This design was run with modified .lib files in place of the original ASAP7 PDK's. Gate delays, capacitances and power were changed (see the excerpt below), so these are not the results of the original ASAP7. The PDK's .lef, .gds and wire RC files are unchanged.

**src/rtl/ula_sequencial_if.sv**
```systemverilog
// Handshake and data bus between the control unit (master) and the sequential ALU (slave).
interface ula_sequencial_if #(
    parameter int W = 16
);
    logic         processar;
    logic [3:0]   op;
    logic [W-1:0] ETp1;
    logic [W-1:0] ETp2;
    logic [W-1:0] Data;
    logic [W-1:0] Data_hi;
    logic         concluido;
    logic         ocupado;
    logic [3:0]   flags;
    logic         erro;

    modport master (
        output processar, op, ETp1, ETp2,
        input  Data, Data_hi, concluido, ocupado, flags, erro
    );

    modport slave (
        input  processar, op, ETp1, ETp2,
        output Data, Data_hi, concluido, ocupado, flags, erro
    );
endinterface

```
**src/rtl/ula_sequencial.sv**
```systemverilog
// Multi-cycle ALU: single-cycle logic/arith ops plus iterative shift-add multiply and
// restoring divide, double-width result, {Z,N,C,V} flags and an error output.
module ula_sequencial #(
    parameter int Tamanho_Da_Palavra = 16
) (
    input  logic             clk,
    input  logic             reset,
    ula_sequencial_if.slave  bus
);
    localparam int W  = Tamanho_Da_Palavra;
    localparam int CW = $clog2(W);

    localparam logic [3:0] OP_SOMA = 4'd0;
    localparam logic [3:0] OP_SUB  = 4'd1;
    localparam logic [3:0] OP_MUL  = 4'd2;
    localparam logic [3:0] OP_DIV  = 4'd3;
    localparam logic [3:0] OP_E    = 4'd4;
    localparam logic [3:0] OP_NE   = 4'd5;
    localparam logic [3:0] OP_OU   = 4'd6;
    localparam logic [3:0] OP_XOU  = 4'd7;
    localparam logic [3:0] OP_CMP  = 4'd8;
    localparam logic [3:0] OP_NAO  = 4'd9;

    typedef enum logic [1:0] {ESPERA, EXECUTANDO, SAIDA} estado_t;

    estado_t        r_estado, w_prox;
    logic [3:0]     r_op;
    logic [W-1:0]   r_a, r_b;
    logic [W-1:0]   r_hi, r_lo;
    logic [CW-1:0]  r_cnt;
    logic [W-1:0]   r_data, r_data_hi;
    logic [3:0]     r_flags;
    logic           r_erro, r_concluido, r_ocupado;

    logic           w_captura, w_iterar, w_saida;
    logic [W:0]     w_soma, w_dif, w_msum, w_drem;
    logic [W-1:0]   w_dsub;
    logic           w_dge;
    logic [W-1:0]   w_data, w_data_hi, w_zn;
    logic           w_z, w_n, w_c, w_v, w_erro;

    // ---------------- FSM ----------------
    always_ff @(posedge clk) begin
        if (reset) r_estado <= ESPERA;
        else       r_estado <= w_prox;
    end

    always_comb begin
        w_prox    = r_estado;
        w_captura = 1'b0;
        w_iterar  = 1'b0;
        w_saida   = 1'b0;
        case (r_estado)
            ESPERA: begin
                if (bus.processar) begin
                    w_captura = 1'b1;
                    w_prox    = EXECUTANDO;
                end
            end
            EXECUTANDO: begin
                // Divide by zero skips the iterations and reports in one cycle.
                if (r_op == OP_MUL || (r_op == OP_DIV && r_b != '0)) begin
                    w_iterar = 1'b1;
                    if (r_cnt == CW'(W - 1)) w_prox = SAIDA;
                end else begin
                    w_prox = SAIDA;
                end
            end
            SAIDA: begin
                w_saida = 1'b1;
                w_prox  = ESPERA;
            end
            default: w_prox = ESPERA;
        endcase
    end

    // ---------------- iteration datapath ----------------
    // Multiply: {r_hi, r_lo} shifts right, r_lo starts as B and drains into the low product.
    assign w_msum = {1'b0, r_hi} + (r_lo[0] ? {1'b0, r_a} : '0);
    // Divide: r_lo starts as A and fills with quotient bits, r_hi is the partial remainder.
    assign w_drem = {r_hi, r_lo[W-1]};
    assign w_dge  = (w_drem >= {1'b0, r_b});
    assign w_dsub = w_drem[W-1:0] - r_b;

    assign w_soma = {1'b0, r_a} + {1'b0, r_b};
    assign w_dif  = {1'b0, r_a} - {1'b0, r_b};

    // ---------------- result selection ----------------
    always_comb begin
        w_data    = r_data;
        w_data_hi = r_data_hi;
        w_c       = 1'b0;
        w_v       = 1'b0;
        w_erro    = 1'b0;
        case (r_op)
            OP_SOMA: begin
                w_data    = w_soma[W-1:0];
                w_data_hi = '0;
                w_c       = w_soma[W];
                w_v       = (r_a[W-1] == r_b[W-1]) && (w_soma[W-1] != r_a[W-1]);
            end
            OP_SUB: begin
                w_data    = w_dif[W-1:0];
                w_data_hi = '0;
                w_c       = w_dif[W];
                w_v       = (r_a[W-1] != r_b[W-1]) && (w_dif[W-1] != r_a[W-1]);
            end
            OP_MUL: begin
                w_data    = r_lo;
                w_data_hi = r_hi;
                w_c       = (r_hi != '0);
                w_v       = (r_hi != '0);
            end
            OP_DIV: begin
                if (r_b == '0) begin
                    w_data    = '1;
                    w_data_hi = r_a;
                    w_erro    = 1'b1;
                end else begin
                    w_data    = r_lo;
                    w_data_hi = r_hi;
                end
            end
            OP_E:   begin w_data = r_a & r_b;    w_data_hi = '0; end
            OP_NE:  begin w_data = ~(r_a & r_b); w_data_hi = '0; end
            OP_OU:  begin w_data = r_a | r_b;    w_data_hi = '0; end
            OP_XOU: begin w_data = r_a ^ r_b;    w_data_hi = '0; end
            OP_CMP: begin
                w_c = w_dif[W];
                w_v = (r_a[W-1] != r_b[W-1]) && (w_dif[W-1] != r_a[W-1]);
            end
            OP_NAO: begin w_data = ~r_a; w_data_hi = '0; end
            default: begin
                w_data    = '0;
                w_data_hi = '0;
                w_erro    = 1'b1;
            end
        endcase
        // Compare leaves the data outputs alone, so Z/N come from the difference.
        w_zn = (r_op == OP_CMP) ? w_dif[W-1:0] : w_data;
        w_z  = (w_zn == '0) && !(r_op == OP_MUL && r_hi != '0);
        w_n  = w_zn[W-1];
        if (r_op > OP_NAO) begin
            w_z = 1'b0;
            w_n = 1'b0;
        end
    end

    // ---------------- registers ----------------
    always_ff @(posedge clk) begin
        if (reset) begin
            r_op        <= '0;
            r_a         <= '0;
            r_b         <= '0;
            r_hi        <= '0;
            r_lo        <= '0;
            r_cnt       <= '0;
            r_data      <= '0;
            r_data_hi   <= '0;
            r_flags     <= '0;
            r_erro      <= 1'b0;
            r_concluido <= 1'b0;
            r_ocupado   <= 1'b0;
        end else begin
            r_concluido <= w_saida;
            r_ocupado   <= w_captura || (r_estado != ESPERA);
            if (w_captura) begin
                r_op  <= bus.op;
                r_a   <= bus.ETp1;
                r_b   <= bus.ETp2;
                r_cnt <= '0;
                r_hi  <= '0;
                r_lo  <= (bus.op == OP_DIV) ? bus.ETp1 : bus.ETp2;
            end else if (w_iterar) begin
                r_cnt <= r_cnt + 1'b1;
                if (r_op == OP_MUL) begin
                    r_hi <= w_msum[W:1];
                    r_lo <= {w_msum[0], r_lo[W-1:1]};
                end else begin
                    r_hi <= w_dge ? w_dsub : w_drem[W-1:0];
                    r_lo <= {r_lo[W-2:0], w_dge};
                end
            end
            if (w_saida) begin
                r_cnt     <= '0;
                r_data    <= w_data;
                r_data_hi <= w_data_hi;
                r_flags   <= {w_z, w_n, w_c, w_v};
                r_erro    <= w_erro;
            end
        end
    end

    assign bus.Data      = r_data;
    assign bus.Data_hi   = r_data_hi;
    assign bus.flags     = r_flags;
    assign bus.erro      = r_erro;
    assign bus.concluido = r_concluido;
    assign bus.ocupado   = r_ocupado;
endmodule

```
**src/flat_wrapper.sv**
```systemverilog
// flat-port wrapper written by rule: the top's interface ports become plain ports
module ula_sequencial_flat 
#(
    parameter int Tamanho_Da_Palavra = 16
)
  (clk, reset, bus_processar, bus_op, bus_ETp1, bus_ETp2, bus_Data, bus_Data_hi, bus_concluido, bus_ocupado, bus_flags, bus_erro);
  ula_sequencial_if #(.W(16)) bus_i ();
  input  logic clk;
  input  logic reset;
  input wire logic [$bits(bus_i.processar)-1:0] bus_processar;
  input wire logic [$bits(bus_i.op)-1:0] bus_op;
  input wire logic [$bits(bus_i.ETp1)-1:0] bus_ETp1;
  input wire logic [$bits(bus_i.ETp2)-1:0] bus_ETp2;
  output wire logic [$bits(bus_i.Data)-1:0] bus_Data;
  output wire logic [$bits(bus_i.Data_hi)-1:0] bus_Data_hi;
  output wire logic [$bits(bus_i.concluido)-1:0] bus_concluido;
  output wire logic [$bits(bus_i.ocupado)-1:0] bus_ocupado;
  output wire logic [$bits(bus_i.flags)-1:0] bus_flags;
  output wire logic [$bits(bus_i.erro)-1:0] bus_erro;
  assign bus_i.processar = bus_processar;
  assign bus_i.op = bus_op;
  assign bus_i.ETp1 = bus_ETp1;
  assign bus_i.ETp2 = bus_ETp2;
  assign bus_Data = bus_i.Data;
  assign bus_Data_hi = bus_i.Data_hi;
  assign bus_concluido = bus_i.concluido;
  assign bus_ocupado = bus_i.ocupado;
  assign bus_flags = bus_i.flags;
  assign bus_erro = bus_i.erro;
  ula_sequencial #(.Tamanho_Da_Palavra(Tamanho_Da_Palavra)) u_core (.clk(clk), .reset(reset), .bus(bus_i));
endmodule
```
**config.mk**
```make
export PLATFORM = asap7
export DESIGN_NAME = ula_sequencial_flat
export DESIGN_NICKNAME = d
export VERILOG_FILES = /design/src/rtl/ula_sequencial_if.sv /design/src/rtl/ula_sequencial.sv /design/src/flat_wrapper.sv
export SDC_FILE = /design/constraint.sdc
export NUM_CORES = 1
export LEC_CHECK = 0
export BC_NLDM_LIB_FILES = /design/modified/asap7sc7p5t_AO_RVT_FF_nldm_211120.lib /design/modified/asap7sc7p5t_INVBUF_RVT_FF_nldm_220122.lib /design/modified/asap7sc7p5t_OA_RVT_FF_nldm_211120.lib /design/modified/asap7sc7p5t_SIMPLE_RVT_FF_nldm_211120.lib /design/modified/asap7sc7p5t_SEQ_RVT_FF_nldm_220123.lib
export BUFFER_PORTS_ARGS = -buffer_cell BUFx4_ASAP7_75t_R
export CORE_MARGIN = 3
export CORE_UTILIZATION = 67
export CORNER = BC
export DETAILED_ROUTE_END_ITERATION = 12
export PLACE_DENSITY = 0.84
export SYNTH_ARGS = -nofsm -noshare
export SYNTH_HDL_FRONTEND = slang
export SYNTH_SLANG_ARGS = --single-unit
```
**constraint.sdc**
```tcl
# times in ps, capacitances in fF
create_clock -name clk -period 830 [get_ports clk]
set_input_delay 83 -clock clk [delete_from_list [all_inputs] [get_ports clk]]
set_output_delay 83 -clock clk [all_outputs]
set_load 5 [all_outputs]
```
**asap7_excerpts/config.mk**
```make
# From asap7/config.mk (excerpt)
# The design's config.mk overrides what is set with ?=.
export DONT_USE_CELLS          = *x1p*_ASAP7* *xp*_ASAP7*
export DONT_USE_CELLS          += SDF* ICG*
export PLACE_DENSITY ?= 0.60
export MIN_ROUTING_LAYER       ?= M2
export MIN_CLK_ROUTING_LAYER   ?= M4
export MAX_ROUTING_LAYER       ?= M7
```
**asap7_excerpts/tech.lef**
```lef
# From asap7/lef/asap7_tech_1x_201209.lef (excerpt)
LAYER M1
  TYPE ROUTING ;
  DIRECTION VERTICAL ;
  PITCH 0.036 ;
  WIDTH 0.018 ;
END M1
LAYER M2
  TYPE ROUTING ;
  DIRECTION HORIZONTAL ;
  WIDTH 0.018 ;
  PITCH 0.045 0.036 ;
END M2
LAYER M3
  TYPE ROUTING ;
  DIRECTION VERTICAL ;
  PITCH 0.036 ;
  WIDTH 0.018 ;
END M3
LAYER M4
  TYPE ROUTING ;
  DIRECTION HORIZONTAL ;
  PITCH 0.048 ;
  WIDTH 0.024 ;
END M4
LAYER M5
  TYPE ROUTING ;
  DIRECTION VERTICAL ;
  PITCH 0.048 ;
  WIDTH 0.024 ;
END M5
LAYER M6
  TYPE ROUTING ;
  DIRECTION HORIZONTAL ;
  PITCH 0.064 ;
  WIDTH 0.032 ;
END M6
LAYER M7
  TYPE ROUTING ;
  DIRECTION VERTICAL ;
  PITCH 0.064 ;
  WIDTH 0.032 ;
  TYPE ROUTING ;
  DIRECTION VERTICAL ;
END M7
# From asap7/lef/asap7sc7p5t_28_R_1x_220121a.lef (excerpt)
SITE asap7sc7p5t
  CLASS CORE ;
  SIZE 0.054 BY 0.270 ;
END asap7sc7p5t
```
**asap7_excerpts/setRC.tcl**
```tcl
# From asap7/setRC.tcl (excerpt)
# kohm/um and fF/um, for estimates until the routed wires are extracted.
set_layer_rc -layer M2 -resistance 4.62311E-02 -capacitance 1.84542E-01
set_layer_rc -layer M3 -resistance 3.63251E-02 -capacitance 1.53955E-01
set_layer_rc -layer M4 -resistance 2.03083E-02 -capacitance 1.89434E-01
set_layer_rc -layer M5 -resistance 1.93005E-02 -capacitance 1.71593E-01
set_layer_rc -layer M6 -resistance 1.18619E-02 -capacitance 1.76146E-01
set_layer_rc -layer M7 -resistance 1.25311E-02 -capacitance 1.47030E-01
set_wire_rc -signal -resistance 3.23151E-02 -capacitance 1.73323E-01
set_wire_rc -clock -resistance 5.13971E-02 -capacitance 1.44549E-01
```
**asap7_excerpts/modified/cells.lib**
```liberty
/* Modified .lib (not the original ASAP7 values) */
/* An excerpt, not the whole library; the values are the modified ones that the flow read. Cells:
   for some kinds of gate, the type with the most instances after synthesis (run 1). Some cells of
   the worst setup path after synthesis (run 1) are included. Delay tables are given for some arcs
   of that path, cut to the rows and columns near its slews and loads. Where several tables fit an
   arc's edges, the slowest sets its delay; tables that set no delay on this path are left out. The
   other tables are samples, cut to their first index points. All files have the units and
   conditions of the first. Everything else is left out. */
/* /design/modified/asap7sc7p5t_AO_RVT_FF_nldm_211120.lib (modified) */
library (asap7sc7p5t_AO_RVT_FF_nldm_211120) {
  delay_model : table_lookup;
  capacitive_load_unit (1,ff);
  leakage_power_unit : "1pW";
  time_unit : "1ps";
  voltage_unit : "1V";
  nom_voltage : 0.77;
  lu_table_template (delay_template_7x7_x1) {
    variable_1 : input_net_transition;
    variable_2 : total_output_net_capacitance;
  }
  cell (AO21x1_ASAP7_75t_R) {
    area : 0.08748;
    leakage_power () {
      value : 91.0368;
    }
    pin (Y) {
      direction : output;
      function : "(A1 * A2) + (B)";
    }
    pin (A1) {
      direction : input;
      capacitance : 0.657208;
    }
    pin (A2) {
      direction : input;
      capacitance : 0.672223;
    }
    pin (B) {
      direction : input;
      capacitance : 0.672531;
    }
  }
  cell (AO32x1_ASAP7_75t_R) {
    area : 0.11664;
    pin (Y) {
      direction : output;
      function : "(A1 * A2 * A3) + (B1 * B2)";
      timing () {
        related_pin : "A2";
        timing_sense : positive_unate;
        timing_type : combinational;
        when : "(A1 * A3 * B1 * !B2)";
        cell_rise (delay_template_7x7_x1) {
          index_1 ("5, 10, 20");
          index_2 ("1.44, 2.88");
          values ( \
            "29.239, 36.004", \
            "30.7906, 37.5552", \
            "33.768, 40.5467" \
          );
        }
      }
    }
    pin (A1) {
      direction : input;
      capacitance : 0.589289;
    }
    pin (A2) {
      direction : input;
      capacitance : 0.497921;
    }
    pin (A3) {
      direction : input;
      capacitance : 0.548495;
    }
    pin (B1) {
      direction : input;
      capacitance : 0.515064;
    }
    pin (B2) {
      direction : input;
      capacitance : 0.469674;
    }
  }
}
/* /design/modified/asap7sc7p5t_INVBUF_RVT_FF_nldm_220122.lib (modified) */
library (asap7sc7p5t_INVBUF_RVT_FF_nldm_211120) {
  lu_table_template (delay_template_7x7_x1) {
    variable_1 : input_net_transition;
    variable_2 : total_output_net_capacitance;
  }
  cell (BUFx2_ASAP7_75t_R) {
    area : 0.0729;
    leakage_power () {
      value : 103.505;
    }
    pin (Y) {
      direction : output;
      function : "A";
    }
    pin (A) {
      direction : input;
      capacitance : 0.727073;
    }
  }
  cell (BUFx6f_ASAP7_75t_R) {
    area : 0.1458;
    pin (Y) {
      direction : output;
      function : "A";
      timing () {
        related_pin : "A";
        timing_sense : positive_unate;
        timing_type : combinational;
        cell_rise (delay_template_7x7_x1) {
          index_1 ("10, 20, 40, 80");
          index_2 ("2.88, 5.76, 11.52, 23.04");
          values ( \
            "12.3725, 14.0119, 16.8366, 22.0678", \
            "14.8317, 16.4901, 19.327, 24.5899", \
            "18.2007, 19.9056, 22.8135, 28.0746", \
            "22.5699, 24.3759, 27.381, 32.6503" \
          );
        }
      }
    }
    pin (A) {
      direction : input;
      capacitance : 1.67978;
    }
  }
  cell (INVx1_ASAP7_75t_R) {
    area : 0.04374;
    leakage_power () {
      value : 27.7238;
    }
    pin (Y) {
      direction : output;
      function : "!A";
      timing () {
        related_pin : "A";
        timing_sense : negative_unate;
        timing_type : combinational;
        cell_fall (delay_template_7x7_x1) {
          index_1 ("40, 80, 160");
          index_2 ("1.44, 2.88, 5.76");
          values ( \
            "16.7915, 24.1156, 35.1524", \
            "21.3172, 30.9871, 45.9587", \
            "26.5803, 39.5551, 59.1384" \
          );
        }
      }
    }
    pin (A) {
      direction : input;
      capacitance : 0.861482;
    }
  }
}
/* /design/modified/asap7sc7p5t_OA_RVT_FF_nldm_211120.lib (modified) */
library (asap7sc7p5t_OA_RVT_FF_nldm_211120) {
  lu_table_template (delay_template_7x7_x1) {
    variable_1 : input_net_transition;
    variable_2 : total_output_net_capacitance;
  }
  power_lut_template (power_template_7x7_x1) {
    variable_1 : input_transition_time;
    variable_2 : total_output_net_capacitance;
  }
  cell (OA211x2_ASAP7_75t_R) {
    area : 0.11664;
    leakage_power () {
      value : 121.956;
    }
    pin (Y) {
      direction : output;
      function : "(A1 * B * C) + (A2 * B * C)";
      timing () {
        related_pin : "B";
        timing_sense : positive_unate;
        timing_type : combinational;
        when : "(A1 * A2 * C)";
        cell_fall (delay_template_7x7_x1) {
          index_1 ("5, 10");
          index_2 ("1.44, 2.88");
          values ( \
            "26.338, 29.3033", \
            "27.9691, 30.931" \
          );
        }
      }
      internal_power () {
        related_pin : "C";
        when : "(!A1 * A2 * B)";
        rise_power (power_template_7x7_x1) {
          index_1 ("5, 10, 20");
          index_2 ("1.44, 2.88, 5.76");
          values ( \
            "0.215265, 0.220893, 0.229554", \
            "0.213269, 0.218706, 0.227442", \
            "0.210791, 0.215384, 0.218063" \
          );
        }
      }
    }
    pin (A1) {
      direction : input;
      capacitance : 0.541166;
    }
    pin (A2) {
      direction : input;
      capacitance : 0.570419;
    }
    pin (B) {
      direction : input;
      capacitance : 0.437017;
    }
    pin (C) {
      direction : input;
      capacitance : 0.447261;
    }
  }
}
/* /design/modified/asap7sc7p5t_SIMPLE_RVT_FF_nldm_211120.lib (modified) */
library (asap7sc7p5t_SIMPLE_RVT_FF_nldm_250407) {
  lu_table_template (delay_template_7x7) {
    variable_1 : input_net_transition;
    variable_2 : total_output_net_capacitance;
  }
  power_lut_template (power_template_7x7) {
    variable_1 : input_transition_time;
    variable_2 : total_output_net_capacitance;
  }
  cell (AND2x2_ASAP7_75t_R) {
    area : 0.08748;
    cell_leakage_power : 144.395;
    leakage_power () {
      value : 144.395;
    }
    pin (Y) {
      direction : output;
      function : "(A * B)";
    }
    pin (A) {
      direction : input;
      capacitance : 0.554216;
    }
    pin (B) {
      direction : input;
      capacitance : 0.565471;
    }
  }
  cell (AND3x1_ASAP7_75t_R) {
    area : 0.08748;
    pin (Y) {
      direction : output;
      function : "(A * B * C)";
      timing () {
        related_pin : "A";
        timing_sense : positive_unate;
        timing_type : combinational;
        cell_rise (delay_template_7x7) {
          index_1 ("10, 20");
          index_2 ("0.72, 1.44, 2.88");
          values ( \
            "21.6409, 24.8803, 30.434", \
            "24.8082, 28.0646, 33.6359" \
          );
        }
      }
    }
    pin (A) {
      direction : input;
      capacitance : 0.640256;
    }
    pin (B) {
      direction : input;
      capacitance : 0.600198;
    }
    pin (C) {
      direction : input;
      capacitance : 0.632509;
    }
  }
  cell (FAx1_ASAP7_75t_R) {
    area : 0.20412;
    pin (CON) {
      direction : output;
      function : "(!A * !B) + (!A * !CI) + (!B * !CI)";
      timing () {
        related_pin : "CI";
        timing_sense : negative_unate;
        timing_type : combinational;
        when : "(!A * B)";
        cell_rise (delay_template_7x7) {
          index_1 ("10, 20, 40");
          index_2 ("1.44, 2.88");
          values ( \
            "29.1516, 40.9713", \
            "33.9011, 45.7331", \
            "43.0398, 55.5754" \
          );
        }
      }
    }
    pin (SN) {
      direction : output;
      function : "(A * B * !CI) + (A * !B * CI) + (!A * B * CI) + (!A * !B * !CI)";
    }
    pin (A) {
      direction : input;
      capacitance : 2.30891;
    }
    pin (B) {
      direction : input;
      capacitance : 2.53344;
    }
    pin (CI) {
      direction : input;
      capacitance : 1.86596;
    }
  }
  cell (MAJx2_ASAP7_75t_R) {
    area : 0.13122;
    cell_leakage_power : 119.145;
    leakage_power () {
      value : 119.145;
    }
    pin (Y) {
      direction : output;
      function : "(A * B) + (A * C) + (B * C)";
    }
    pin (A) {
      direction : input;
      capacitance : 0.745901;
    }
    pin (B) {
      direction : input;
      capacitance : 1.41329;
    }
    pin (C) {
      direction : input;
      capacitance : 1.21708;
    }
  }
  cell (NAND2x1_ASAP7_75t_R) {
    area : 0.08748;
    cell_leakage_power : 57.688;
    leakage_power () {
      value : 57.688;
    }
    pin (Y) {
      direction : output;
      function : "(!A) + (!B)";
      timing () {
        related_pin : "A";
        timing_sense : negative_unate;
        timing_type : combinational;
        cell_rise (delay_template_7x7) {
          index_1 ("5, 10, 20");
          index_2 ("0.72, 1.44, 2.88");
          values ( \
            "7.36719, 9.26934, 12.9668", \
            "8.92428, 10.8378, 14.5605", \
            "11.6796, 13.9564, 17.8258" \
          );
        }
      }
    }
    pin (A) {
      direction : input;
      capacitance : 1.04661;
    }
    pin (B) {
      direction : input;
      capacitance : 1.04813;
    }
  }
  cell (NOR2x1_ASAP7_75t_R) {
    area : 0.08748;
    cell_leakage_power : 61.9284;
    leakage_power () {
      value : 61.9284;
    }
    pin (Y) {
      direction : output;
      function : "(!A * !B)";
      timing () {
        related_pin : "A";
        timing_sense : negative_unate;
        timing_type : combinational;
        cell_rise (delay_template_7x7) {
          index_1 ("5, 10, 20");
          index_2 ("0.72, 1.44");
          values ( \
            "8.9924, 11.496", \
            "10.6076, 13.1912", \
            "12.6886, 15.7689" \
          );
        }
      }
    }
    pin (A) {
      direction : input;
      capacitance : 1.39448;
    }
    pin (B) {
      direction : input;
      capacitance : 1.41336;
    }
  }
  cell (OR3x1_ASAP7_75t_R) {
    area : 0.08748;
    cell_leakage_power : 77.1751;
    leakage_power () {
      value : 77.1751;
    }
    pin (Y) {
      direction : output;
      function : "(A) + (B) + (C)";
      timing () {
        related_pin : "C";
        timing_sense : positive_unate;
        timing_type : combinational;
        cell_fall (delay_template_7x7) {
          index_1 ("5, 10");
          index_2 ("0.72, 1.44");
          values ( \
            "25.2776, 28.5635", \
            "26.4096, 29.6942" \
          );
        }
      }
    }
    pin (A) {
      direction : input;
      capacitance : 0.725601;
    }
    pin (B) {
      direction : input;
      capacitance : 0.680638;
    }
    pin (C) {
      direction : input;
      capacitance : 0.717357;
    }
  }
  cell (XNOR2x2_ASAP7_75t_R) {
    area : 0.16038;
    cell_leakage_power : 158.996;
    leakage_power () {
      value : 158.996;
    }
    pin (Y) {
      direction : output;
      function : "(A * B) + (!A * !B)";
      timing () {
        related_pin : "B";
        timing_sense : negative_unate;
        timing_type : combinational;
        when : "!A";
        cell_fall (delay_template_7x7) {
          index_1 ("5, 10, 20");
          index_2 ("1.44, 2.88, 5.76");
          values ( \
            "30.9456, 34.2149, 39.5712", \
            "32.4577, 35.7206, 41.0761", \
            "34.8647, 38.1292, 43.4968" \
          );
        }
      }
      internal_power () {
        related_pin : "B";
        rise_power (power_template_7x7) {
          index_1 ("5, 10, 20");
          index_2 ("1.44, 2.88");
          values ( \
            "1.0122, 1.02817", \
            "1.00253, 1.01754", \
            "0.996664, 1.01198" \
          );
        }
      }
    }
    pin (A) {
      direction : input;
      capacitance : 0.909082;
    }
    pin (B) {
      direction : input;
      capacitance : 0.852046;
    }
  }
}
/* /design/modified/asap7sc7p5t_SEQ_RVT_FF_nldm_220123.lib (modified) */
library (asap7sc7p5t_SEQ_RVT_FF_nldm_220123) {
  lu_table_template (delay_template_7x7) {
    variable_1 : input_net_transition;
    variable_2 : total_output_net_capacitance;
  }
  power_lut_template (passive_power_template_7x1) {
    variable_1 : input_transition_time;
  }
  cell (DFFHQNx1_ASAP7_75t_R) {
    area : 0.2916;
    leakage_power () {
      value : 152.205;
    }
    pin (QN) {
      direction : output;
      function : "IQN";
      timing () {
        related_pin : "CLK";
        timing_sense : non_unate;
        timing_type : rising_edge;
        cell_rise (delay_template_7x7) {
          index_1 ("5, 10, 20");
          index_2 ("5.76, 11.52, 23.04");
          values ( \
            "56.8145, 74.3686, 107.816", \
            "58.5302, 76.0988, 109.533", \
            "61.3677, 78.9204, 112.365" \
          );
        }
      }
    }
    pin (CLK) {
      direction : input;
      capacitance : 0.636852;
      internal_power () {
        when : "(!D * !QN)";
        fall_power (passive_power_template_7x1) {
          index_1 ("5, 10, 20");
          values ( \
            "0.671543, 0.666122, 0.661298" \
          );
        }
      }
    }
    pin (D) {
      direction : input;
      capacitance : 0.758047;
    }
    ff (IQN,IQNN) {
      clocked_on : "CLK";
      next_state : "!D";
    }
  }
}
```
# results with the modified .lib
=== Use of the excerpt's cells after synthesis (run 1) ===
{| class="wikitable"
|+ Instances and area
! cell !! count !! area of all instances (um2)
|-
| INVx1 || 125 || 5.468
|-
| OA211x2 || 124 || 14.463
|-
| BUFx2 || 115 || 8.384
|-
| DFFHQNx1 || 113 || 32.951
|-
| AO21x1 || 110 || 9.623
|-
| AND2x2 || 109 || 9.535
|-
| OR3x1 || 90 || 7.873
|-
| NAND2x1 || 88 || 7.698
|-
| XNOR2x2 || 76 || 12.189
|-
| AND3x1 || 63 || 5.511
|-
| NOR2x1 || 33 || 2.887
|-
| MAJx2 || 24 || 3.149
|-
| AO32x1 || 7 || 0.816
|-
| FAx1 || 5 || 1.021
|-
| BUFx6f || 2 || 0.292
|-
| types not in the excerpt (32) || 376 || 47.822
|-
| all cells || 1460 || 169.682
|}

=== Worst setup path after synthesis (run 1), arc by arc ===
Ideal clock, no wire load.

* Kind: register -> register
* Launch clock arrival: 0.0 ps

{| class="wikitable"
|+ Arc by arc
! cell !! timing arc !! edges !! slew at the input (ps) !! fanout !! load capacitance (fF) !! arc delay (ps)
|-
| DFFHQNx1 || CLK->QN || rise->rise || 0.0 || 7 || 6.01 || 55.9
|-
| INVx1 || A->Y || rise->fall || 47.8 || 6 || 4.57 || 32.4
|-
| AND2x2 || A->Y || fall->fall || 41.3 || 1 || 1.87 || 32.5
|-
| FAx1 || CI->CON || fall->rise || 11.7 || 2 || 1.53 || 30.7
|-
| INVx1 || A->Y || rise->fall || 62.2 || 1 || 1.87 || 21.9
|-
| FAx1 || CI->CON || fall->rise || 28.1 || 2 || 1.57 || 38.7
|-
| AO21x1 || B->Y || rise->rise || 58.3 || 2 || 1.07 || 29.4
|-
| AO221x2 || B1->Y || rise->rise || 15.7 || 4 || 3.37 || 41.9
|-
| AO31x2 || A2->Y || rise->rise || 25.6 || 1 || 1.22 || 28.7
|-
| AO31x2 || A3->Y || rise->rise || 14.6 || 2 || 1.35 || 25.7
|-
| AO32x1 || A2->Y || rise->rise || 14.5 || 2 || 2.55 || 37.4
|-
| BUFx6f || A->Y || rise->rise || 30.7 || 10 || 7.33 || 19.1
|-
| AND3x1 || A->Y || rise->rise || 11.0 || 1 || 0.85 || 22.6
|-
| XNOR2x2 || B->Y || rise->fall || 12.5 || 1 || 0.72 || 31.4
|-
| OR3x1 || C->Y || fall->fall || 8.8 || 1 || 0.43 || 24.8
|-
| OA211x2 || B->Y || fall->fall || 9.2 || 1 || 0.76 || 26.3
|}

* Arrival time: 499.3 ps
* Required time: 818.2 ps
* Setup slack: 318.9 ps

# results with the modified .lib
==> impl_metrics.py, run 1 <==
metrics = {
    "floorplanning": {
        "dieHeight_um": 21.9,
        "rows": 58,
        "io-pin-count": 78,
        "initial_core_util_pct": 68.3,
        "coreArea_um2": 249,
        "chipWidth_um": 21.9,
        "dieArea_um2": 480,
    },
    "worst_setup_path": {
        "critical_path_depth": 13,
        "worstPathRequired_ps": 886,
        "timing.rr.end": "u_core.r_hi[15]$_SDFFE_PP0P_",
        "path_cells": "INVx1 -> FAx1 -> INVx1 -> FAx1 -> AO21x1 -> AO221x2 -> AO31x2 -> AO31x2 -> AO32x1 -> INVx2 -> AO221x1 -> NOR2x1 -> AO32x2",
        "end_kind": "register",
        "r2r_setup_slack_ps": 204,
        "start_kind": "register",
        "worst_r2r_path_depth": 13,
        "crit_slowest_cell": "AO32x1",
        "cp.arrival_ps": 682,
        "max_stage_delay_ps": 98,
        "path_class": "register to register",
        "critPathBufInv": 3,
        "reg2reg_from": "u_core.r_b[1]$_SDFFE_PP0P_",
        "critical-path-top-delay-family": "compound AO/OA/AOI/OAI gates",
        "crit_fanout": 20,
    },
    "sta": {
        "max_freq_mhz": 1600,
        "rsz0062_at_grt": "no",
        "finalHoldViolations": 0,
        "layout_min_cycle_time_ps": 626,
        "fin_skew_ps": 7.11,
        "fin_setup_tns_ps": 0,
        "slew_headroom_pct": 20.2,
        "worst_pin_slew_ps": 255,
        "finalSetupViolations": 0,
        "finalCritPeriodShare_pct": 75.4,
        "slew_viol_final": 0,
    },
    "cells_and_area": {
        "final_util_pct": 71.4,
        "drive_gt1_share_pct": 42.6,
        "syn_to_final_growth_pct": 4.65,
        "fin_nets": 1477,
        "diodes": 0,
        "num-fill-cells": 1301,
        "final_cell_mix": "124 x INVx1, 124 x OA211x2, 113 x DFFHQNx1",
    },
    "synth": {
        "syn_area_um2": 170,
        "synthDistinctLibCells": 47,
        "ys_ff_latch": 113,
        "async_flop_share_pct": 0,
        "yosysSeqAreaShare_pct": 19.4,
        "synthFlopType": "DFFHQNx1",
        "syn-mean-instance-area_um2": 0.116,
        "synth_nets": 1504,
        "yosys_warnings": 1,
        "syn_inst": 1460,
    },
    "global_routing": {
        "grt_max_degree": 83,
        "grt_pass1_vias": 12300,
        "grt_pass1_wl_um": 6860,
        "overflow": 0,
        "grt_use_total_pct": 11.0,
    },
    "clock_tree": {
        "cts.sinks": 113,
        "cts-hold-fix-buffers": 0,
        "clockBufferDepth": 2,
        "post_cts_resized": 0,
        "cts_inserted_buffers": 17,
        "htreeDepth": 4,
        "post-cts-setup-buffers": 0,
        "clock_latency_ps": 70,
        "clockRootBuffer": "BUFx4",
        "clk_pin_slew_worst_paths_ps": 15,
        "tritoncts": "done",
    },
    "drt": {
        "antenna_left": 0,
        "drt_first_iter_violations": 471,
        "drt-vias-per-instance": 9.22,
        "drc": 0,
        "routedWlPerCell_um": 2.93,
        "detail_route.first_pass.iterations": 5,
        "totalWireLength_um": 4580,
        "vias": 14400,
    },
    "worst_hold_path": {
        "min_to": "u_core.bus.ocupado$_SDFF_PP0_",
        "worstHoldStart": "bus_processar",
        "worstHoldPathCells": 2,
        "hold_path_class": "input port to register",
    },
    "status": {
        "status": "complete, no violations",
    },
    "placed_design": {
        "gp_congestion": 0.647,
        "port_buffers": 77,
        "hpwl_um": 3410,
    },
    "pwr": {
        "power.leakage_uw": 0.142,
        "power_density_nw_per_um2": 4230,
        "peakVddDrop_mv": 2.84,
    },
    "run": {
        "cap_violations": 0,
    },
}
-- worst max path at each step --
stage	from	endpoint	slack (ps)
floorplan	u_core.r_b[0]$_SDFFE_PP0P_	u_core.r_hi[13]$_SDFFE_PP0P_	319
global placement	u_core.r_b[1]$_SDFFE_PP0P_	u_core.r_hi[6]$_SDFFE_PP0P_	225
detailed placement	u_core.r_b[1]$_SDFFE_PP0P_	u_core.r_hi[15]$_SDFFE_PP0P_	215
CTS	u_core.r_b[1]$_SDFFE_PP0P_	u_core.r_hi[15]$_SDFFE_PP0P_	206
global route	u_core.r_b[1]$_SDFFE_PP0P_	u_core.r_hi[15]$_SDFFE_PP0P_	183
finish	u_core.r_b[1]$_SDFFE_PP0P_	u_core.r_hi[15]$_SDFFE_PP0P_	204
-- flip-flops by register name (all words and copies together), names as in the netlist, 16 cells and up --
| signal | cells |
|---|---|
| u_core.r_b | 16 |
| u_core.bus.Data | 16 |
| u_core.bus.Data_hi | 16 |
| u_core.r_a | 16 |
| u_core.r_hi | 16 |
| u_core.r_lo | 16 |
-- power by group --
group / switching, uW / internal [uW]
Sequential: 37.1 / 203
Clock: 138 / 102
Combinational: 159 / 111
Total: 334 / 416
-- logic make-up after synthesis --
family / synth area share, %
buffers and inverters: 8.97
adder cells (fa/ha/maj): 2.46
flip-flops: 19.4
AO/OA/AOI/OAI: 33.5
AND/OR/NAND/NOR: 26.7
XOR/XNOR: 8.88
-- Yosys cell counts, types with 6 or more instances --
library cell	n	area (um2)
INVx1	125	5.47
OA211x2	124	14.5
BUFx2	115	8.38
DFFHQNx1	113	33.0
AO21x1	110	9.62
AND2x2	109	9.54
OR3x1	90	7.87
NAND2x1	88	7.70
XNOR2x2	76	12.2
AND3x1	63	5.51
OA21x2	61	6.23
OR2x2	48	4.20
AND4x1	33	3.37
NOR2x1	33	2.89
OAI21x1	29	3.38
MAJx2	24	3.15
OAI22x1	24	3.50
AOI211x1	19	3.32
XOR2x2	18	2.89
AO221x1	15	2.19
AOI21x1	15	1.75
OR4x1	15	1.53
AOI22x1	11	1.60
AO22x1	10	1.31
OA22x2	9	1.31
AND5x1	8	0.933
BUFx3	8	0.700
NOR3x1	8	1.28
AO32x1	7	0.816
AOI221x1	7	1.43
AO211x2	6	1.40
AO31x2	6	1.40
-- through the flow --
stage	instances	hold WS, ps	cell area, um2	setup slack (ps)	total power [uW]
6_report	1562	34.2	178	204	751
4_1_cts	1562	33.1	178	206	743
5_1_grt	1562	33.1	178	183	764
3_3_place_gp	1530	52.6	172	225	507
3_5_place_dp	1530	52.1	172	215	509
2_1_floorplan	1460	51.0	170	319	474
-- per-layer routing --
| layer | wire length [um] | part of all wire, % | vias up | track usage (%) |
|---|---|---|---|---|
| M7 | 0 | 0 | - | 0 |
| M2 | 1530 | 33 | 7600 | 25.4 |
| M6 | 8 | 0.17 | 0 | 0 |
| M5 | 129 | 2.8 | 12 | 2.20 |
| M1 | - | - | 5160 | - |
| M4 | 757 | 17 | 156 | 4.16 |
| M3 | 2160 | 47 | 1476 | 21.5 |
-- final cells by class --
cell class                 instances  area (um2)  share of cell area, %
timing repair buffer              80        8.12                   4.57
inverter                         129        5.74                   3.24
clock buffer                      18        3.60                   2.03
clock inverter                    14        2.26                   1.27
multi-input combinational       1092         122                   68.4
sequential                       113        33.0                   18.6
tap                              116        3.38                   1.90
No activity file was read; power rests on OpenSTA's default activity.
==> run 2: changes to the inputs <==
CORE_UTILIZATION = 63   (was 67)
PLACE_DENSITY = 0.8   (was 0.84)
clock period = 597 ps   (was 830 ps; I/O delays follow)
# results with the modified .lib
==> run 2 against run 1 <==
Effect of this change:
- wire length increased by 3.2%
- clock-buffer cell count increased by 1
- combinational power increased by 48%
- fmax increased by 11%
- die area increased by 4.6%
- critical path type unchanged
==> impl_metrics.py, run 2 (synthesis results as in run 1) <==
metrics = {
    "floorplanning": {
        "coreArea_um2": 261,
        "dieArea_um2": 502,
        "initial_core_util_pct": 65.1,
        "rows": 59,
        "io-pin-count": 78,
        "chipWidth_um": 22.4,
        "dieHeight_um": 22.4,
    },
    "worst_setup_path": {
        "r2r_setup_slack_ps": 33,
        "startpoint": "u_core.r_b[0]$_SDFFE_PP0P_",
        "end_kind": "register",
        "crit_slowest_cell": "AO32x1",
        "start_kind": "register",
        "crit_end": "u_core.r_hi[15]$_SDFFE_PP0P_",
        "crit_fanout": 14,
        "path_cells": "INVx1 -> AND2x2 -> FAx1 -> INVx1 -> FAx1 -> AO21x1 -> AO221x2 -> AO31x2 -> AO31x2 -> AO32x1 -> INVx2 -> AO221x1 -> NOR2x1 -> AO32x2",
        "timing.rr.end": "u_core.r_hi[15]$_SDFFE_PP0P_",
        "worstPathRequired_ps": 650,
        "reg2reg_from": "u_core.r_b[0]$_SDFFE_PP0P_",
        "worst_r2r_path_depth": 14,
        "max_stage_delay_ps": 79,
        "cp.arrival_ps": 617,
        "path_class": "register to register",
    },
    "clock_tree": {
        "post-cts-setup-buffers": 0,
        "post_cts_resized": 0,
        "clk_pin_slew_worst_paths_ps": 14,
        "cts.sinks": 113,
        "tritoncts": "done",
        "cts_inserted_buffers": 17,
        "clockRootBuffer": "BUFx4",
        "clock_latency_ps": 69,
        "htreeDepth": 4,
        "cts-hold-fix-buffers": 0,
        "clockBufferDepth": 2,
    },
    "sta": {
        "max_freq_mhz": 1770,
        "fin_skew_ps": 7.00,
        "slew_viol_final": 0,
        "rsz0062_at_grt": "no",
        "fin_setup_tns_ps": 0,
        "worst_pin_slew_ps": 198,
        "finalSetupViolations": 0,
        "whs_ps": 13.6,
        "finalCritPeriodShare_pct": 94.5,
        "layout_min_cycle_time_ps": 564,
        "slew_headroom_pct": 38.2,
        "finalHoldViolations": 0,
    },
    "drt": {
        "wl_m4_um": 749,
        "antenna_left": 0,
        "m2Wirelength_um": 1570,
        "totalWireLength_um": 4730,
        "drt_first_iter_violations": 470,
        "drc": 0,
        "vias": 14400,
        "detail_route.first_pass.iterations": 4,
        "routedWlPerCell_um": 2.96,
        "drt-vias-per-instance": 9.04,
        "m3_length_um": 2240,
    },
    "run": {
        "cap_violations": 0,
    },
    "worst_hold_path": {
        "hold_path_class": "input port to register",
        "worstHoldStart": "bus_processar",
    },
    "cells_and_area": {
        "fin_nets": 1509,
        "stdcell_area_um2": 180,
        "syn_to_final_growth_pct": 5.89,
        "num-fill-cells": 1453,
        "multiInputGateArea_um2": 122,
        "final_cell_mix": "124 x INVx1, 124 x OA211x2, 113 x DFFHQNx1",
        "drive_gt1_share_pct": 43.8,
        "regArea_um2": 33.0,
        "diodes": 0,
    },
    "pwr": {
        "power_density_nw_per_um2": 5770,
        "design_power_total_uw": 1040,
        "power.leakage_uw": 0.146,
        "peakVddDrop_mv": 3.62,
    },
    "placed_design": {
        "port_buffers": 77,
        "hpwl_um": 3560,
        "gp_congestion": 0.656,
        "place_area_um2": 175,
    },
    "global_routing": {
        "overflow": 0,
        "grt_pass1_wl_um": 7060,
        "grt_max_degree": 56,
        "grt_use_total_pct": 10.9,
        "grt_pass1_vias": 12500,
    },
    "status": {
        "status": "complete, no violations",
    },
}
-- run 2: changes by cell type in the layout (fill, tap and decap cells not counted) --
cell          previous run  this run
BUFx2                    0         1
BUFx3                    3        35
CKINVDCx5p33             3         1
CKINVDCx6p67             1         0
INVx4                    4         7
INVx5                    6         5
-- run 2: through the flow --
| step | setup slack, ps | std cells | utilization, % |
|---|---|---|---|
| 5_1_grt | 16.5 | 1596 | 68.9 |
| 6_report | 32.9 | 1596 | 68.9 |
| 3_3_place_gp | 50.8 | 1564 | 67.0 |
| 3_5_place_dp | 42.0 | 1564 | 67.0 |
| 4_1_cts | 38.3 | 1596 | 68.9 |
| 2_1_floorplan | 85.9 | 1460 | - |
-- run 2: worst min-delay path by stage --
| stage | end | cells past startpoint |
|---|---|---|
| 2_1_floorplan | u_core.bus.Data[4]$_SDFFE_PP0P_ | 1 |
| 3_3_place_gp | u_core.bus.Data[4]$_SDFFE_PP0P_ | 1 |
| 3_5_place_dp | u_core.bus.Data[5]$_SDFFE_PP0P_ | 1 |
| 4_1_cts | u_core.bus.ocupado$_SDFF_PP0_ | 2 |
| 5_1_grt | u_core.bus.ocupado$_SDFF_PP0_ | 2 |
| 6_report | u_core.bus.ocupado$_SDFF_PP0_ | 2 |
-- run 2: critical path, delay by kind of cell, from the launching register on --
kind / cells / cell delay [ps]
buffers and inverters: 3 / 75
AOI/OAI and AO/OA: 7 / 293
adders and majority gates: 2 / 75
and+or+nand+nor: 2 / 40
DFF: 1 / 64
-- run 2: routing by layer --
layer	up-vias	GRT usage, %	share of wire (%)
M1	5225	-	-
M2	7731	23.9	33
M3	1315	21.7	47
M4	138	4.42	16
M5	12	2.68	3.2
M6	0	0	0.38
M7	-	0	0
-- run 2: report_power, final --
group | leakage [uW] | switching [uW] | total, uW | internal [uW]
clock network | 0.00494 | 179 | 320 | 141
registers | 0.0186 | 34.2 | 317 | 283
logic | 0.122 | 242 | 399 | 157
total | 0.146 | 455 | 1040 | 581
-- run 2: cell type report --
cell class	instances	share of cell area, %
inverter	129	3.20
timing repair buffer	112	6.08
tap	118	1.92
clock buffer	19	2.04
sequential	113	18.3
multi-input combinational	1092	67.6
clock inverter	13	0.795
==> run 3: changes to the inputs <==
ABC_AREA = 1   (was not set)
MAX_ROUTING_LAYER = M5   (was not set)
# results with the modified .lib
==> run 3 against run 2 <==
Effect of this change:
- wire length is 3.4% higher
- area after synthesis is 9.3% higher
- register-to-register slack better by 78 ps
- non-clock buffer count is 19 lower
- clock power is 3% higher
- first-iteration DRC count is 37% lower
- critical path type unchanged
- highest routed layer is now M5
- critical endpoint is now u_core.bus.flags[3]$_SDFFE_PP0P_
- synthesized cell count is 25% higher
- total power is 9.1% higher
- fmax is 16% higher
==> impl_metrics.py, run 3 <==
metrics = {
    "status": {
        "status": "complete, no violations",
    },
    "worst_hold_path": {
        "hold_path_class": "input port to register",
        "worstHoldStart": "bus_ETp1[14]",
    },
    "drt": {
        "antenna_left": 0,
        "drt-vias-per-instance": 7.41,
        "drc": 0,
        "routedWlPerCell_um": 2.45,
        "totalWireLength_um": 4890,
        "vias": 14800,
        "detail_route.first_pass.iterations": 4,
        "drt_first_iter_violations": 298,
    },
    "synth": {
        "synth_area_leaders": "NAND2x1 20%, DFFHQNx1 18%, INVx1 9.4%",
        "async_flop_share_pct": 0,
        "yosys_warnings": 1,
        "synth_nets": 1876,
        "synth_top_area_share_pct": 20.5,
        "yosysMostFrequentCell": "NAND2x1",
        "ys_ff_latch": 113,
        "yosysSeqAreaShare_pct": 17.8,
        "syn-mean-instance-area_um2": 0.101,
        "syn_inst": 1832,
        "syn_area_um2": 186,
        "synthDistinctLibCells": 43,
        "synthFlopType": "DFFHQNx1",
        "synth_common_cells": "434 x NAND2x1, 397 x INVx1, 182 x AO21x1",
        "synth_top_cell_by_area": "NAND2x1",
    },
    "pwr": {
        "power.leakage_uw": 0.133,
        "switching_share_pct": 47.6,
        "power_frac_comb_pct": 42.1,
        "pwr-share-seq_pct": 28.7,
        "power.internal_uw": 592,
        "clockPowerShare_pct": 29.2,
        "power_density_nw_per_um2": 5760,
        "p_sw_uw": 539,
        "peakVddDrop_mv": 2.74,
    },
    "cells_and_area": {
        "fin_nets": 1904,
        "diodes": 0,
        "drive_gt1_share_pct": 18.6,
        "num-fill-cells": 1605,
        "final_cell_mix": "433 x NAND2x1, 396 x INVx1, 182 x AO21x1",
        "multiInputGateArea_um2": 125,
        "final_common_cell": "NAND2x1",
        "syn_to_final_growth_pct": 5.73,
        "regArea_um2": 33.0,
    },
    "worst_setup_path": {
        "crit_top_cell": "NAND2x1",
        "cp.arrival_ps": 551,
        "startpoint": "u_core.r_a[1]$_SDFFE_PP0P_",
        "start_kind": "register",
        "reg2reg_from": "u_core.r_a[1]$_SDFFE_PP0P_",
        "worstPathRequired_ps": 662,
        "crit_slowest_cell": "DFFHQNx1",
        "crit_fanout": 8,
        "max_stage_delay_ps": 71,
        "path_class": "register to register",
        "path_cells": "NOR2x1 -> INVx1 -> NAND2x1 -> OAI21x1 -> NAND2x1 -> NAND2x1 -> NAND2x1 -> NAND2x1 -> INVx1 -> OAI21x1 -> FAx1 -> OAI22x1 -> NOR2x1 -> NAND2x1 -> OAI21x1 -> OAI21x1 -> INVx2 -> NAND3x1 -> INVx2 -> NAND2x1 -> OAI21x1 -> NAND2x1 -> INVx2",
        "end_kind": "register",
    },
    "clock_tree": {
        "clock_latency_ps": 69,
        "post-cts-setup-buffers": 0,
        "htreeDepth": 4,
        "clk_pin_slew_worst_paths_ps": 16,
        "cts.sinks": 113,
        "tritoncts": "done",
        "post_cts_resized": 0,
        "clockRootBuffer": "BUFx4",
        "cts-hold-fix-buffers": 0,
        "clockBufferDepth": 2,
        "cts_inserted_buffers": 17,
    },
    "global_routing": {
        "overflow": 0,
        "grt_pass1_vias": 13100,
        "grt_use_total_pct": 14.0,
        "grt_pass1_wl_um": 7260,
        "grt_max_degree": 60,
    },
    "sta": {
        "fin_setup_tns_ps": 0,
        "max_freq_mhz": 2060,
        "slew_headroom_pct": 36.9,
        "finalCritPeriodShare_pct": 81.3,
        "finalSetupViolations": 0,
        "rsz0062_at_grt": "no",
        "worst_pin_slew_ps": 202,
        "finalHoldViolations": 0,
        "slew_viol_final": 0,
        "fin_skew_ps": 6.30,
        "layout_setup_ws_ps": 111,
        "layout_min_cycle_time_ps": 486,
    },
    "run": {
        "cap_violations": 0,
    },
    "placed_design": {
        "hpwl_um": 3910,
        "gp_congestion": 0.751,
        "dpl_worst_slack_ps": 117,
        "port_buffers": 77,
    },
    "floorplanning": {
        "dieHeight_um": 23.2,
        "dieArea_um2": 536,
        "coreArea_um2": 287,
        "chipWidth_um": 23.2,
        "initial_core_util_pct": 64.7,
        "io-pin-count": 78,
        "rows": 62,
    },
}
## run 3: metrics by stage
stage / hold slack [ps] / std cells / total power (uW) / util [%] / area (um2)
global placement: 55.3 / 1965 / 796 / 66.6 / 191
floorplan: 53.5 / 1832 / 743 / - / 186
global route: 13.3 / 1997 / 1160 / 68.4 / 196
finish: 14.2 / 1997 / 1130 / 68.4 / 196
detailed placement: 57.0 / 1965 / 801 / 66.6 / 191
CTS: 14.1 / 1997 / 1120 / 68.4 / 196
## run 3: final timing paths
| path | cells after the start | end | slack (ps) |
|---|---|---|---|
| max | 23 | u_core.bus.flags[3]$_SDFFE_PP0P_ | 111 |
| min | 2 | u_core.r_a[14]$_SDFFE_PP0P_ | 14 |
| max reg2reg | 23 | u_core.bus.flags[3]$_SDFFE_PP0P_ | 111 |
| min reg2reg | 3 | u_core.bus.ocupado$_SDFF_PP0_ | 54 |
## run 3: final cells by class
cell class,instances,area share (%)
timing repair buffer,93,4.72
sequential,113,16.8
multi-input combinational,1203,64.0
tap,124,1.84
clock inverter,9,0.416
inverter,432,10.0
clock buffer,23,2.24
## run 3: logic make-up (layout without fill, tap and decap cells)
kind of cell	count (synthesis)	in the layout	synth area share, %
AND/OR/NAND/NOR	701	701	37.1
buffers and inverters	516	557	14.6
AO/OA/AOI/OAI	446	446	25.6
flip-flops	113	113	17.8
XOR/XNOR	50	50	4.32
adder cells (fa/ha/maj)	6	6	0.621
## run 3: worst max-delay path: cells and delay by family, from the launching register on
| kind | cells | cell delay [ps] |
|---|---|---|
| and+or+nand+nor | 11 | 194 |
| AOI/OAI and AO/OA | 6 | 89 |
| DFF | 1 | 71 |
| adders and majority gates | 1 | 61 |
| buffers and inverters | 5 | 61 |
## run 3: per-layer routing
metal	global-route usage, %	routed length (um)
M2	22.9	1640
M3	22.1	2370
M4	4.83	753
M5	2.10	125
M6	-	0
M7	-	0
## run 3: power by group through the flow
stage               clock [uW]  sequential [uW]  combinational, uW
floorplan                    0              311                433
global route               342              325                493
CTS                        330              324                470
finish                     330              325                475
detailed placement           0              332                469
global placement             0              331                465
